[config.mk]
export PLATFORM = ihp-sg13g2
export DESIGN_NAME = seq_pattern_gen
export DESIGN_NICKNAME = d
export VERILOG_FILES = /design/src/rtl/seq_pattern_gen.sv
export SDC_FILE = /design/constraint.sdc
export NUM_CORES = 1
export LEC_CHECK = 0
export BUFFER_PORTS_ARGS = -buffer_cell sg13g2_buf_2
export CAP_MARGIN = 20
export CORE_MARGIN = 20
export CORE_UTILIZATION = 52
export DETAILED_ROUTE_END_ITERATION = 12
export PLACE_DENSITY = 0.76
export SYNTH_ARGS = -nofsm -noshare
export SYNTH_HDL_FRONTEND = slang
export SYNTH_SLANG_ARGS = --single-unit
[constraint.sdc]
create_clock -name clk -period 1.06 [get_ports clk]
set_input_delay 0.106 -clock clk [delete_from_list [all_inputs] [get_ports clk]]
set_output_delay 0.106 -clock clk [all_outputs]
set_load 0.01 [all_outputs]
[src/rtl/seq_pattern_gen.sv]
// Serial pattern transmitter: shifts a latched W-bit pattern out MSB-first,
// repeated repeat_n times with optional idle gap cycles between repeats.
//
// state | meaning
// ------+-----------------------------------------------------------
// IDLE  | waiting for start; all outputs low
// SHIFT | X carries latched_pattern[bit_idx]; last_bit at index 0
// GAP   | idle gap between repeats; busy high, X_valid low
// DONE  | one-cycle done pulse; start accepted as in IDLE
module seq_pattern_gen #(
   parameter int W    = 5,
   parameter int CNTW = 4,
   parameter int GAPW = 3
) (
   input  logic            clk,
   input  logic            rst,
   input  logic            start,
   input  logic [W-1:0]    pattern,
   input  logic [CNTW-1:0] repeat_n,
   input  logic [GAPW-1:0] gap,
   output logic            X,
   output logic            X_valid,
   output logic            last_bit,
   output logic            busy,
   output logic            done
);

   localparam int BW = (W > 1) ? $clog2(W) : 1;
   localparam logic [BW-1:0] IDX_MSB = BW'(W - 1);

   typedef enum logic [1:0] {IDLE, SHIFT, GAP, DONE} state_t;

   state_t          state;
   logic [W-1:0]    pat_q;
   logic [CNTW-1:0] rep_cnt;
   logic [GAPW-1:0] gap_q;
   logic [GAPW-1:0] gap_cnt;
   logic [BW-1:0]   bit_idx;

   always_ff @(posedge clk) begin
      if (rst) begin
         state    <= IDLE;
         pat_q    <= '0;
         rep_cnt  <= '0;
         gap_q    <= '0;
         gap_cnt  <= '0;
         bit_idx  <= '0;
         X        <= 1'b0;
         X_valid  <= 1'b0;
         last_bit <= 1'b0;
         busy     <= 1'b0;
         done     <= 1'b0;
      end else begin
         X        <= 1'b0;
         X_valid  <= 1'b0;
         last_bit <= 1'b0;
         done     <= 1'b0;
         case (state)
            IDLE, DONE: begin
               if (start && (repeat_n != '0)) begin
                  pat_q   <= pattern;
                  rep_cnt <= repeat_n;
                  gap_q   <= gap;
                  bit_idx <= IDX_MSB;
                  X       <= pattern[W-1];
                  X_valid <= 1'b1;
                  busy    <= 1'b1;
                  state   <= SHIFT;
               end else if (start) begin
                  busy  <= 1'b0;
                  done  <= 1'b1;
                  state <= DONE;
               end else begin
                  busy  <= 1'b0;
                  state <= IDLE;
               end
            end
            SHIFT: begin
               if (bit_idx != '0) begin
                  bit_idx  <= bit_idx - 1'b1;
                  X        <= pat_q[bit_idx - 1'b1];
                  X_valid  <= 1'b1;
                  last_bit <= (bit_idx == BW'(1));
               end else begin
                  // Final bit of a repetition is on X this cycle.
                  rep_cnt <= rep_cnt - 1'b1;
                  if (rep_cnt == CNTW'(1)) begin
                     busy  <= 1'b0;
                     done  <= 1'b1;
                     state <= DONE;
                  end else if (gap_q != '0) begin
                     gap_cnt <= gap_q - 1'b1;
                     state   <= GAP;
                  end else begin
                     bit_idx <= IDX_MSB;
                     X       <= pat_q[W-1];
                     X_valid <= 1'b1;
                  end
               end
            end
            GAP: begin
               if (gap_cnt == '0) begin
                  bit_idx <= IDX_MSB;
                  X       <= pat_q[W-1];
                  X_valid <= 1'b1;
                  state   <= SHIFT;
               end else begin
                  gap_cnt <= gap_cnt - 1'b1;
               end
            end
            default: begin
               busy  <= 1'b0;
               state <= IDLE;
            end
         endcase
      end
   end

endmodule
### Yosys cells after proc, flatten, opt, wreduce, memory -nomap -nowiden

Index checks and enable logic that the tools add are counted.

| operators by class | value |
|---|---|
| add/sub/neg operators | 4 |
| multipliers | 0 |
| div/mod/pow operators | 0 |
| order comparisons | 1 |
| eq/ne operators | 15 |
| shifts and indexed selects | 0 |
| mux-type cells | 43 |
| bitwise operators | 2 |
| reductions and logical operators | 16 |

Operators by type and width:

| operator | number |
|---|---|
| $mux W3 | 9 |
| $mux W1 | 17 |
| $ne A2 B2 Y1 const B | 7 |
| $mux W2 | 6 |
| $ne A3 B3 Y1 const B | 3 |
| $pmux W3 S3 | 1 |
| $reduce_and A3 Y1 | 3 |
| $sub A3 B1 Y3 const B | 3 |
| $mux W4 | 2 |
| $pmux W4 S2 | 1 |
| $pmux W1 S3 | 2 |
| $pmux W2 S3 | 1 |
| $pmux W3 S2 | 1 |
| $reduce_bool A3 Y1 | 2 |
| $reduce_and A5 Y1 | 1 |
| $eq A2 B2 Y1 const B | 2 |
| $eq A4 B1 Y1 const B | 1 |
| $lt A3 B4 Y1 const B | 1 |
| $pmux W1 S2 | 2 |
| $reduce_and A4 Y1 | 1 |
| $reduce_bool A2 Y1 | 2 |
| $reduce_bool A4 Y1 | 1 |
| $sub A4 B1 Y4 const B | 1 |
| $bmux W1 S3 | 1 |
| other kinds (9) | 10 |

| word-level totals | value |
|---|---|
| flip-flop bits (word level) | 25 |
| latch bits | 0 |
| bits in writable memories | 0 |
| bits in read-only memories | 0 |
| output and inout port bits | 5 |
| logic and storage cells | 92 |
| memories kept | 0 |

### Logic depth before layout (Yosys ltp)

Gate-level depths: netlist of the first run.

| logic depth | value |
|---|---|
| depth after elaboration | 5 |
| depth in mapped cells | 6 |

### Worst setup path after synthesis of the first run

Ideal clock, no wire load.

| timing path | value |
|---|---|
| kind | register to register |
| start point | register state[0] |
| end point | register rep_cnt[3] |
| library setup time | 0.138 ns |
| data arrival time | 0.860 ns |
| data required time | 0.922 ns |
| slack | 0.061 ns |
| cell stages (with the launch flop) | 6 |
| path buffers | 0 |
| period minus slack after synthesis | 0.999 ns |
| path through | dfrbpq_1 nor2b_2 and2_2 a21o_2 o21ai_1 a221oi_1 |

| between the ends | value |
|---|---|
| cells in the longest elaborated chain, start to end | 4 |
| elaborated cells between the ends (all ways) | 9 |
| those cells by class | eq/ne (4); mux (1); reduce/logical (4) |

RTL lines:

| element | RTL line | RTL |
|---|---|---|
| from (decl) | 33 | `state_t state;` |
| from (signal assigned) | 42 | `state <= IDLE;` |
| from (signal assigned) | 68 | `state <= SHIFT;` |
| from (signal assigned) | 72 | `state <= DONE;` |
| $eq A2 B2 Y1 / $logic_not A2 Y1 (equally long branches) | 58 | `case (state)` |
| $reduce_or A2 Y1 | 58 |  |
| $ne A2 B2 Y1 (no line) / $reduce_bool A2 Y1 (equally long branches) | -- |  |
| $reduce_and A3 Y1 (no line) | -- |  |
| to (signal assigned) | 62 | `rep_cnt <= repeat_n;` |
| to (signal assigned) | 86 | `rep_cnt <= rep_cnt - 1'b1;` |
| to (decl) | 35 | `logic [CNTW-1:0] rep_cnt;` |

Parallel ways exist; a longest one is shown, timed or not.
A chain may end at the register's enable or synchronous reset.

### Worst setup path in the final report of the first run

| timing path | value |
|---|---|
| start point | register rep_cnt[3] |
| end point | register bit_idx[2] |

| between the ends | value |
|---|---|
| cells in the longest elaborated chain, start to end | 3 |

RTL lines:

| element | RTL line | RTL |
|---|---|---|
| $eq A4 B1 Y1 | 87 | `if (rep_cnt == CNTW'(1)) begin` |
| $ne A3 B3 Y1 (no line) | -- |  |
| $reduce_and A4 Y1 (no line) | -- |  |
| to (signal assigned) | 80 | `bit_idx <= bit_idx - 1'b1;` |
| to (decl) | 38 | `logic [BW-1:0] bit_idx;` |

No other way between the ends.

==> results of run 1 <==
sequential cells by signal, indices dropped and copies added (netlist names):
signal    count
gap_q         3
done          1
gap_cnt       3
X             1
last_bit      1
X_valid       1
busy          1
rep_cnt       4
bit_idx       3
state         2
pat_q         5
path summary, 6_finish.rpt:
kind,start,to,slack (ns)
worst max register to register,rep_cnt[3],bit_idx[2],-0.04
worst min-delay path,rst,bit_idx[0],0.06
worst min register to register,pat_q[0],pat_q[0],0.30
worst max-delay path,rep_cnt[3],bit_idx[2],-0.04
power breakdown:
group	internal, uW	switching [uW]	total [uW]
clock	183	216	399
sequential	1650	113	1760
combinational	773	896	1670
total	2600	1230	3830
stage by stage:
stage	instances	setup WS [ns]
after global placement	225	0.007172
final	250	-0.03538
after global routing	250	-0.1419
after floorplan	187	0.06147
after detailed placement	225	-0.04052
after CTS	234	-0.001492
routing by layer:
metal	GRT usage	up-vias	share of wire
Metal4	0.001178	0	0.053
Metal5	0	-	0
Metal3	0.08738	64	0.40
Metal2	0.1650	646	0.55
Metal1	-	754	-
cells in the mapped netlist:
| cell type | number | share of area |
|---|---|---|
| nor2b_1 | 2 | 0.0071 |
| mux2_1 | 2 | 0.014 |
| buf_1 | 3 | 0.0085 |
| a22oi_1 | 3 | 0.013 |
| nand2_1 | 21 | 0.060 |
| nor3_2 | 3 | 0.019 |
| nor2b_2 | 2 | 0.0099 |
| and2_2 | 1 | 0.0043 |
| buf_2 | 1 | 0.0035 |
| a221oi_1 | 9 | 0.051 |
| nand4_1 | 2 | 0.0085 |
| xor2_1 | 2 | 0.011 |
| a21o_1 | 2 | 0.0099 |
| inv_1 | 6 | 0.013 |
| nand2b_1 | 6 | 0.021 |
| or2_1 | 2 | 0.0071 |
| or3_1 | 1 | 0.0050 |
| buf_8 | 1 | 0.0092 |
| and2_1 | 4 | 0.014 |
| and4_1 | 2 | 0.011 |
| buf_4 | 1 | 0.0057 |
| a21o_2 | 1 | 0.0057 |
| nor2_1 | 13 | 0.037 |
| a21oi_1 | 22 | 0.078 |
| dfrbpq_1 | 25 | 0.48 |
| o21ai_1 | 15 | 0.053 |
| or2_2 | 1 | 0.0043 |
| nor3_1 | 6 | 0.021 |
| or4_1 | 1 | 0.0057 |
| tiehi | 1 | 0.0028 |
| nand3_1 | 2 | 0.0071 |
area by class of cell:
| type | instances | share of cell area |
|---|---|---|
| tie | 25 | 0.05453 |
| sequential | 25 | 0.3730 |
| inverter | 6 | 0.009815 |
| multi-input combinational | 125 | 0.3757 |
| clock buffer | 5 | 0.02181 |
| clock inverter | 3 | 0.004907 |
| timing repair buffer | 61 | 0.1603 |
worst max-delay path: stages (launching register included):
cell and delay, ns:
dfrbpq_2 0.21, nand2b_1 0.11, o21ai_1 0.08, a221oi_1 0.30
o21ai_1 0.10, a221oi_1 0.15
logic make-up after synthesis:
logic type,after synthesis
other,1
muxes,2
buffers and inverters,12
xor gates and xnor gates,2
DFF,25
AOI/OAI and AO/OA,52
and+or+nand+nor,69
repair_timing:
action                                  CTS  global route
endpoints found under the setup margin   11            20
resized for setup                         6            11
pin swaps                                 3            17
setup buffers                             1            17
hold endpoints to repair                  0             0
==> metrics.cfg, run 1 <==
[sta]
period_share=1.033
finalHoldViolations=0
fin_worst_skew_ns=0.005801
drv_fanout=0
slew_violations=0
relSlewSlack=0.8845
worst_slack_ns=-0.03538
holdWs_ns=0.06364
max_freq_ghz=0.9129
worst_pin_slew_ns=0.2896
finalSetupViolCount=2
finalSetupTns_ns=-0.05613
post-route-min-period_ns=1.095
rsz0062_at_grt=yes

[critical_path]
startpoint_type=flop
cp.arrival_ns=1.15
setup.worst_path.class=flop to flop
critPathRequiredTime_ns=1.11
end_kind=flop
rr_worst_depth=5
path_max_fanout=4

[clocking]
cts_htree_levels=2
cts_buffers=5
tritoncts=done
clkSinkCount=25
clkSlewWorstSetupHoldPaths_ns=0.05
clk_latency_ns=0.20
ctsHoldBuffers=0
root_buffer=buf_4
cts_buffer_depth=2

[die]
die_h_um=110.1
n_tap_cell=0
ios=20
fp.coreArea_um2=4473
initial_utilization=0.5720
die_x_um=110.1
dieArea_um2=12130
rows=17

[logic_synthesis]
synth_warnings=1
synth_compound_area_frac=0.2106
syn_area_per_cell_um2=15.70
synth-seq-cells=25
synthMuxAreaShare=0.01419
synth_cells=163
yosys.area_share.xor_xnor=0.01135
synthSimpleGateAreaFrac=0.2426
synth_cell_types=31
synth_comb_area_leader=simple AND/OR/NAND/NOR gates
synth_area_um2=2558
ys_seq_area_frac=0.4787

[global_routing]
grt_first_pass_wirelength_mm=8.496
antenna_found_initial=0
grt_pass1_vias=1369
grt.total_usage=0.06080
overflow=0
grt_max_degree=9

[cells_and_area]
nets=264
num-fill-cells=211
stdcell_area_um2=3328
multi_input_area_um2=1250
syn_to_final_growth_pct=30.07
post-route-util=0.7440
seq_area_um2=1241
final_common_cell=buf_1
drive_above_1_share=0.2160
layout_common_cells=buf_1 (35), tiehi (25), buf_2 (23)
antennaDiodeCount=0

[worst_hold_path]
hold_class=primary input to flop
hold_depth=2

[power_and_ir_drop]
leakage_uw=0.08818
power_uw=3827
ir_drop_mv=8.256
power.density_nw_per_um2=1150

[detailed_routing]
wire_per_inst_um=21.61
drtIter0Drc=160
via_per_inst=5.856
dr_wl_metal3_mm=2.167
antenna_left=0
drt_pre_antenna_iters=4
drc=0
wl_mm=5.402
route.metal4.wl_um=288
vias=1464
wl_metal2_mm=2.946

[job]
max_cap_violations=0

[placed_design]
io_buffers=19
place.gp.congestion=0.4667
place_area_um2=3054
hpwlAfterDp_mm=4.104

[run_status]
violations=negative setup slack
status=finished, violations left

No activity file was read; power rests on OpenSTA's default activity.
==> inputs of run 2 (changes only) <==
--- a/config.mk
+++ b/config.mk
@@ -11,6 +11,7 @@
 export CORE_UTILIZATION = 52
 export DETAILED_ROUTE_END_ITERATION = 12
 export PLACE_DENSITY = 0.76
+export REMOVE_ABC_BUFFERS = 1
 export SYNTH_ARGS = -nofsm -noshare
 export SYNTH_HDL_FRONTEND = slang
 export SYNTH_SLANG_ARGS = --single-unit
==> run 2 against run 1 <==
- the run still ends with negative setup slack unresolved
- core utilization is 2.0 points lower
- final area down 2.7%
- non-clock buffer count down 6
- via count is 5.0% lower
- sequential share of layout area is 0.88 points higher
- wire length shrank 9.1%
- critical path depth did not move
- maximum frequency grew 1.4%
- highest routed layer unchanged
==> metrics.cfg, run 2 (synthesized netlist as in run 1, its figures left out) <==
[detailed_routing]
route.metal4.wl_um=210
dr_wl_metal3_mm=1.998
wl_metal2_mm=2.702
wl_mm=4.911
via_per_inst=5.701
wire_per_inst_um=20.13
drt_pre_antenna_iters=4
drc=0
drtIter0Drc=157
antenna_left=0
vias=1391

[die]
dieArea_um2=12130
ios=20
die_x_um=110.1
n_tap_cell=0
initial_utilization=0.5720
fp.coreArea_um2=4473
rows=17
die_h_um=110.1

[power_and_ir_drop]
clock_power_share=0.106
pwr-share-comb=0.415
p_sw_uw=1165
power.density_nw_per_um2=1133
power_frac_seq=0.479
ir_drop_mv=13.87
leakage_uw=0.09329
switching_share=0.3176
p_int_uw=2503

[critical_path]
path_cells=xor2_1 > a21oi_1 > a221oi_1 > o21ai_1 > a221oi_1
end_kind=flop
max_stage_delay_ns=0.22
path_max_fanout=6
startpoint_type=flop
critPathRequiredTime_ns=1.10
cp.arrival_ns=1.12
slowest_stage=dfrbpq_2
setup.worst_path.class=flop to flop
cpMostUsedCell=a221oi_1

[sta]
max_freq_ghz=0.9258
fin_worst_skew_ns=0.003893
finalSetupViolCount=1
finalHoldViolations=0
worst_pin_slew_ns=0.1848
slew_violations=0
period_share=1.019
holdWs_ns=0.07788
drv_fanout=0
post-route-min-period_ns=1.080
worst_slack_ns=-0.02014
rsz0062_at_grt=yes
relSlewSlack=0.9263

[job]
max_cap_violations=0

[cells_and_area]
seq_area_um2=1236
layout_common_cells=buf_1 (28), buf_2 (26), tiehi (25)
stdcell_area_um2=3237
multi_input_area_um2=1245
largest_register_ffs=5
post-route-util=0.7237
antennaDiodeCount=0
reg_top3=pat_q (5), rep_cnt (4)
nets=258
final_common_cell=buf_1
top_register=pat_q
num-fill-cells=215
syn_to_final_growth_pct=26.52
drive_above_1_share=0.2090

[clocking]
cts_buffer_depth=2
clk_latency_ns=0.19
root_buffer=buf_4
clkSlewWorstSetupHoldPaths_ns=0.05
ctsHoldBuffers=0
cts_htree_levels=2
tritoncts=done
clkSinkCount=25
cts_buffers=5

[global_routing]
grt_max_degree=9
overflow=0
antenna_found_initial=0
grt_pass1_vias=1360
grt.total_usage=0.05505
grt_first_pass_wirelength_mm=7.567

[placed_design]
place_ws_ns=-0.05444
place_area_um2=3043
io_buffers=19
hpwlAfterDp_mm=3.800
place.gp.congestion=0.4828

[run_status]
violations=negative setup slack
status=finished, violations left

[worst_hold_path]
hold_class=primary input to flop

## run 2: changes by cell type in the layout (fill, tap and decap cells not counted), sizes merged
cell,before,now
buf,66,60
## run 2: area by class of cell
| class | instances | area share |
|---|---|---|
| Clock inverter | 3 | 0.005045 |
| Inverter | 6 | 0.01009 |
| Sequential cell | 25 | 0.3817 |
| Tie cell | 25 | 0.05605 |
| Timing Repair Buffer | 55 | 0.1401 |
| Multi-Input combinational cell | 125 | 0.3845 |
| Clock buffer | 5 | 0.02242 |
## run 2: final timing paths
path / start / endpoint / slack [ns] / cells past startpoint
worst max-delay path: state[1] / bit_idx[2] / -0.02 / 5
worst min-delay path: pattern[2] / pat_q[2] / 0.08 / 3
worst max register to register: state[1] / bit_idx[2] / -0.02 / 5
worst min register to register: pat_q[1] / pat_q[1] / 0.30 / 2
## run 2: what timing repair did
item                       CTS  global route
setup endpoints to repair    5            13
gates resized for setup      3            13
pin swaps                    2             9
setup buffers                2             6
## run 2: metrics by stage
step / TNS, ns / cells / total power, uW
2_1_floorplan: -0.2951 / 181 / 2628
3_3_place_gp: 0 / 228 / 3076
3_5_place_dp: -0.05444 / 228 / 3110
4_1_cts: 0 / 238 / 3536
5_1_grt: -0.2341 / 244 / 3875
6_report: -0.02014 / 244 / 3668
## run 2: layer usage
layer	part of all wire	global-route usage	up-vias
Metal1	-	-	736
Metal2	0.55	0.1457	611
Metal3	0.41	0.08267	44
Metal4	0.043	0	0
Metal5	0	0	-
## run 2: worst max-delay path: cells and delay by family (launching register included)
family,cells,cell delay [ns]
AO/OA/AOI/OAI,4,0.52
XOR/XNOR,1,0.18
flip-flops,1,0.22
## run 2: power groups by stage
stage          clock network [uW]  registers (uW)  logic (uW)
4_1_cts                       403            1750        1390
3_3_place_gp                    0            1750        1330
3_5_place_dp                    0            1760        1350
2_1_floorplan                   0            1780         851
5_1_grt                       428            1770        1670
6_report                      389            1760        1520
==> inputs of run 3 (changes only) <==
--- a/config.mk
+++ b/config.mk
@@ -7,8 +7,10 @@
 export LEC_CHECK = 0
 export BUFFER_PORTS_ARGS = -buffer_cell sg13g2_buf_2
 export CAP_MARGIN = 20
+export CELL_PAD_IN_SITES_DETAIL_PLACEMENT = 0
+export CELL_PAD_IN_SITES_GLOBAL_PLACEMENT = 1
 export CORE_MARGIN = 20
-export CORE_UTILIZATION = 52
+export CORE_UTILIZATION = 41
 export DETAILED_ROUTE_END_ITERATION = 12
 export PLACE_DENSITY = 0.76
 export REMOVE_ABC_BUFFERS = 1
==> run 3 against run 2 <==
- the flow still finishes with violations (negative setup slack)
- via count rose by 3.0%
- total power grew 5.0%
- first-iteration DRC count grew 5.7%
- wire length grew 7.2%
- sequential power barely moved
- sequential share of layout area is 1.5 points lower
- final area is 3.8% higher
- global-route usage shrank 0.30 points
- combinational power grew 12%
- clock power grew 5%
- highest routed layer unchanged
- clock skew increased by 0.0054 ns
==> metrics.cfg, run 3 (synthesized netlist as in run 1, its figures left out) <==
[detailed_routing]
wire_per_inst_um=20.82
drc=0
wl_mm=5.267
drtIter0Drc=166
vias=1433
via_per_inst=5.664
antenna_left=0
drt_pre_antenna_iters=4

[critical_path]
end_kind=flop
reg2reg_from=gap_q[2]
path_max_fanout=4
setup.worst_path.class=flop to flop
slowest_stage=a221oi_1
cp.arrival_ns=1.15
rrSetupSlack_ns=-0.03
startpoint_type=flop
timing.critical_path.max_delay_family=compound AO/OA/AOI/OAI gates
crit_buf_inv=1
crit_start=gap_q[2]
critPathRequiredTime_ns=1.12
path_cells=nor3_2 > o21ai_1 > a221oi_1 > buf_2 > o21ai_1 > a221oi_1
max_stage_delay_ns=0.20

[worst_hold_path]
hold_class=primary input to flop
min_from=pattern[3]

[power_and_ir_drop]
leakage_uw=0.1730
ir_drop_mv=9.177
power.density_nw_per_um2=1147

[sta]
worst_slack_ns=-0.03137
worst_pin_slew_ns=0.1590
period_share=1.030
holdWs_ns=0.06939
post-route-min-period_ns=1.091
max_freq_ghz=0.9163
finalSetupViolCount=1
slew_violations=0
drv_fanout=0
rsz0062_at_grt=yes
relSlewSlack=0.9366
fin_worst_skew_ns=0.009341
finalHoldViolations=0

[job]
max_cap_violations=0

[cells_and_area]
stdcell_area_um2=3358
largest_register_ffs=5
layout_common_cells=buf_1 (37), tiehi (25), buf_2 (22)
antennaDiodeCount=0
reg_top3=pat_q (5), rep_cnt (4)
syn_to_final_growth_pct=31.28
nets=267
final_common_cell=buf_1
top_register=pat_q
drive_above_1_share=0.1937
num-fill-cells=359

[global_routing]
overflow=0
grt_first_pass_wirelength_mm=8.107
grt_max_degree=9
grt.total_usage=0.05210
grt_pass1_vias=1355
antenna_found_initial=0

[clocking]
root_buffer=buf_4
cts_htree_levels=2
cts_buffer_depth=2
clkSinkCount=25
cts_buffers=5
clkSlewWorstSetupHoldPaths_ns=0.06
tritoncts=done
clk_latency_ns=0.20

[run_status]
violations=negative setup slack
status=finished, violations left

[placed_design]
io_buffers=19
place.gp.congestion=0.4773
place_area_um2=3128
hpwlAfterDp_mm=4.111
place_ws_ns=-0.01501

[die]
n_tap_cell=0
fp.coreArea_um2=5951
rows=20
initial_utilization=0.4299
ios=20
dieArea_um2=14160
die_x_um=119.0
die_h_um=119.0

[run 3: stage by stage]
step	TNS, ns	utilization	power [uW]	std cells
5_1_grt	-0.5751	0.5643	4097	253
2_1_floorplan	-0.2951	-	2628	181
3_3_place_gp	0	0.5256	3192	235
6_report	-0.03137	0.5643	3853	253
4_1_cts	0	0.5430	3662	244
3_5_place_dp	-0.03069	0.5256	3226	235
[run 3: worst min-delay path: cells and delay by family]
family          cells  cell delay [ns]
compound gates      1             0.05
buf+inv             1             0.06
simple gates        1             0.03
[run 3: final timing paths]
check	to	depth (start not counted)
worst min register to register	pat_q[1]	2
worst max-delay path	bit_idx[2]	6
worst min-delay path	pat_q[3]	3
worst max register to register	bit_idx[2]	6
[run 3: timing repair]
item                       4_1_cts  5_1_grt
setup buffers                    1        9
setup endpoints to repair        8       20
pin swaps                        1       15
resized for setup                3       10
hold buffers                     0        0
[run 3: layer usage]
| metal | routed length (um) | GRT usage | up-vias |
|---|---|---|---|
| Metal3 | 2195 | 0.07976 | 58 |
| Metal2 | 2695 | 0.1358 | 620 |
| Metal4 | 376 | 0.0003420 | 0 |
| Metal5 | 0 | 0 | - |
| Metal1 | - | - | 755 |
[run 3: layout make-up]
| type | count | area, um2 | area share |
|---|---|---|---|
| Clock inverter | 3 | 16.33 | 0.004862 |
| Sequential cell | 25 | 1232 | 0.3668 |
| Tie cell | 25 | 181.4 | 0.05402 |
| Inverter | 6 | 32.66 | 0.009724 |
| Timing Repair Buffer | 64 | 577.0 | 0.1718 |
| Multi-Input combinational cell | 125 | 1246 | 0.3712 |
| Clock buffer | 5 | 72.58 | 0.02161 |
[run 3: power by group]
| part | switching (uW) | total, uW | internal, uW |
|---|---|---|---|
| Sequential | 112 | 1750 | 1630 |
| Combinational | 879 | 1700 | 819 |
| Clock | 224 | 408 | 183 |
| Total | 1220 | 3850 | 2640 |
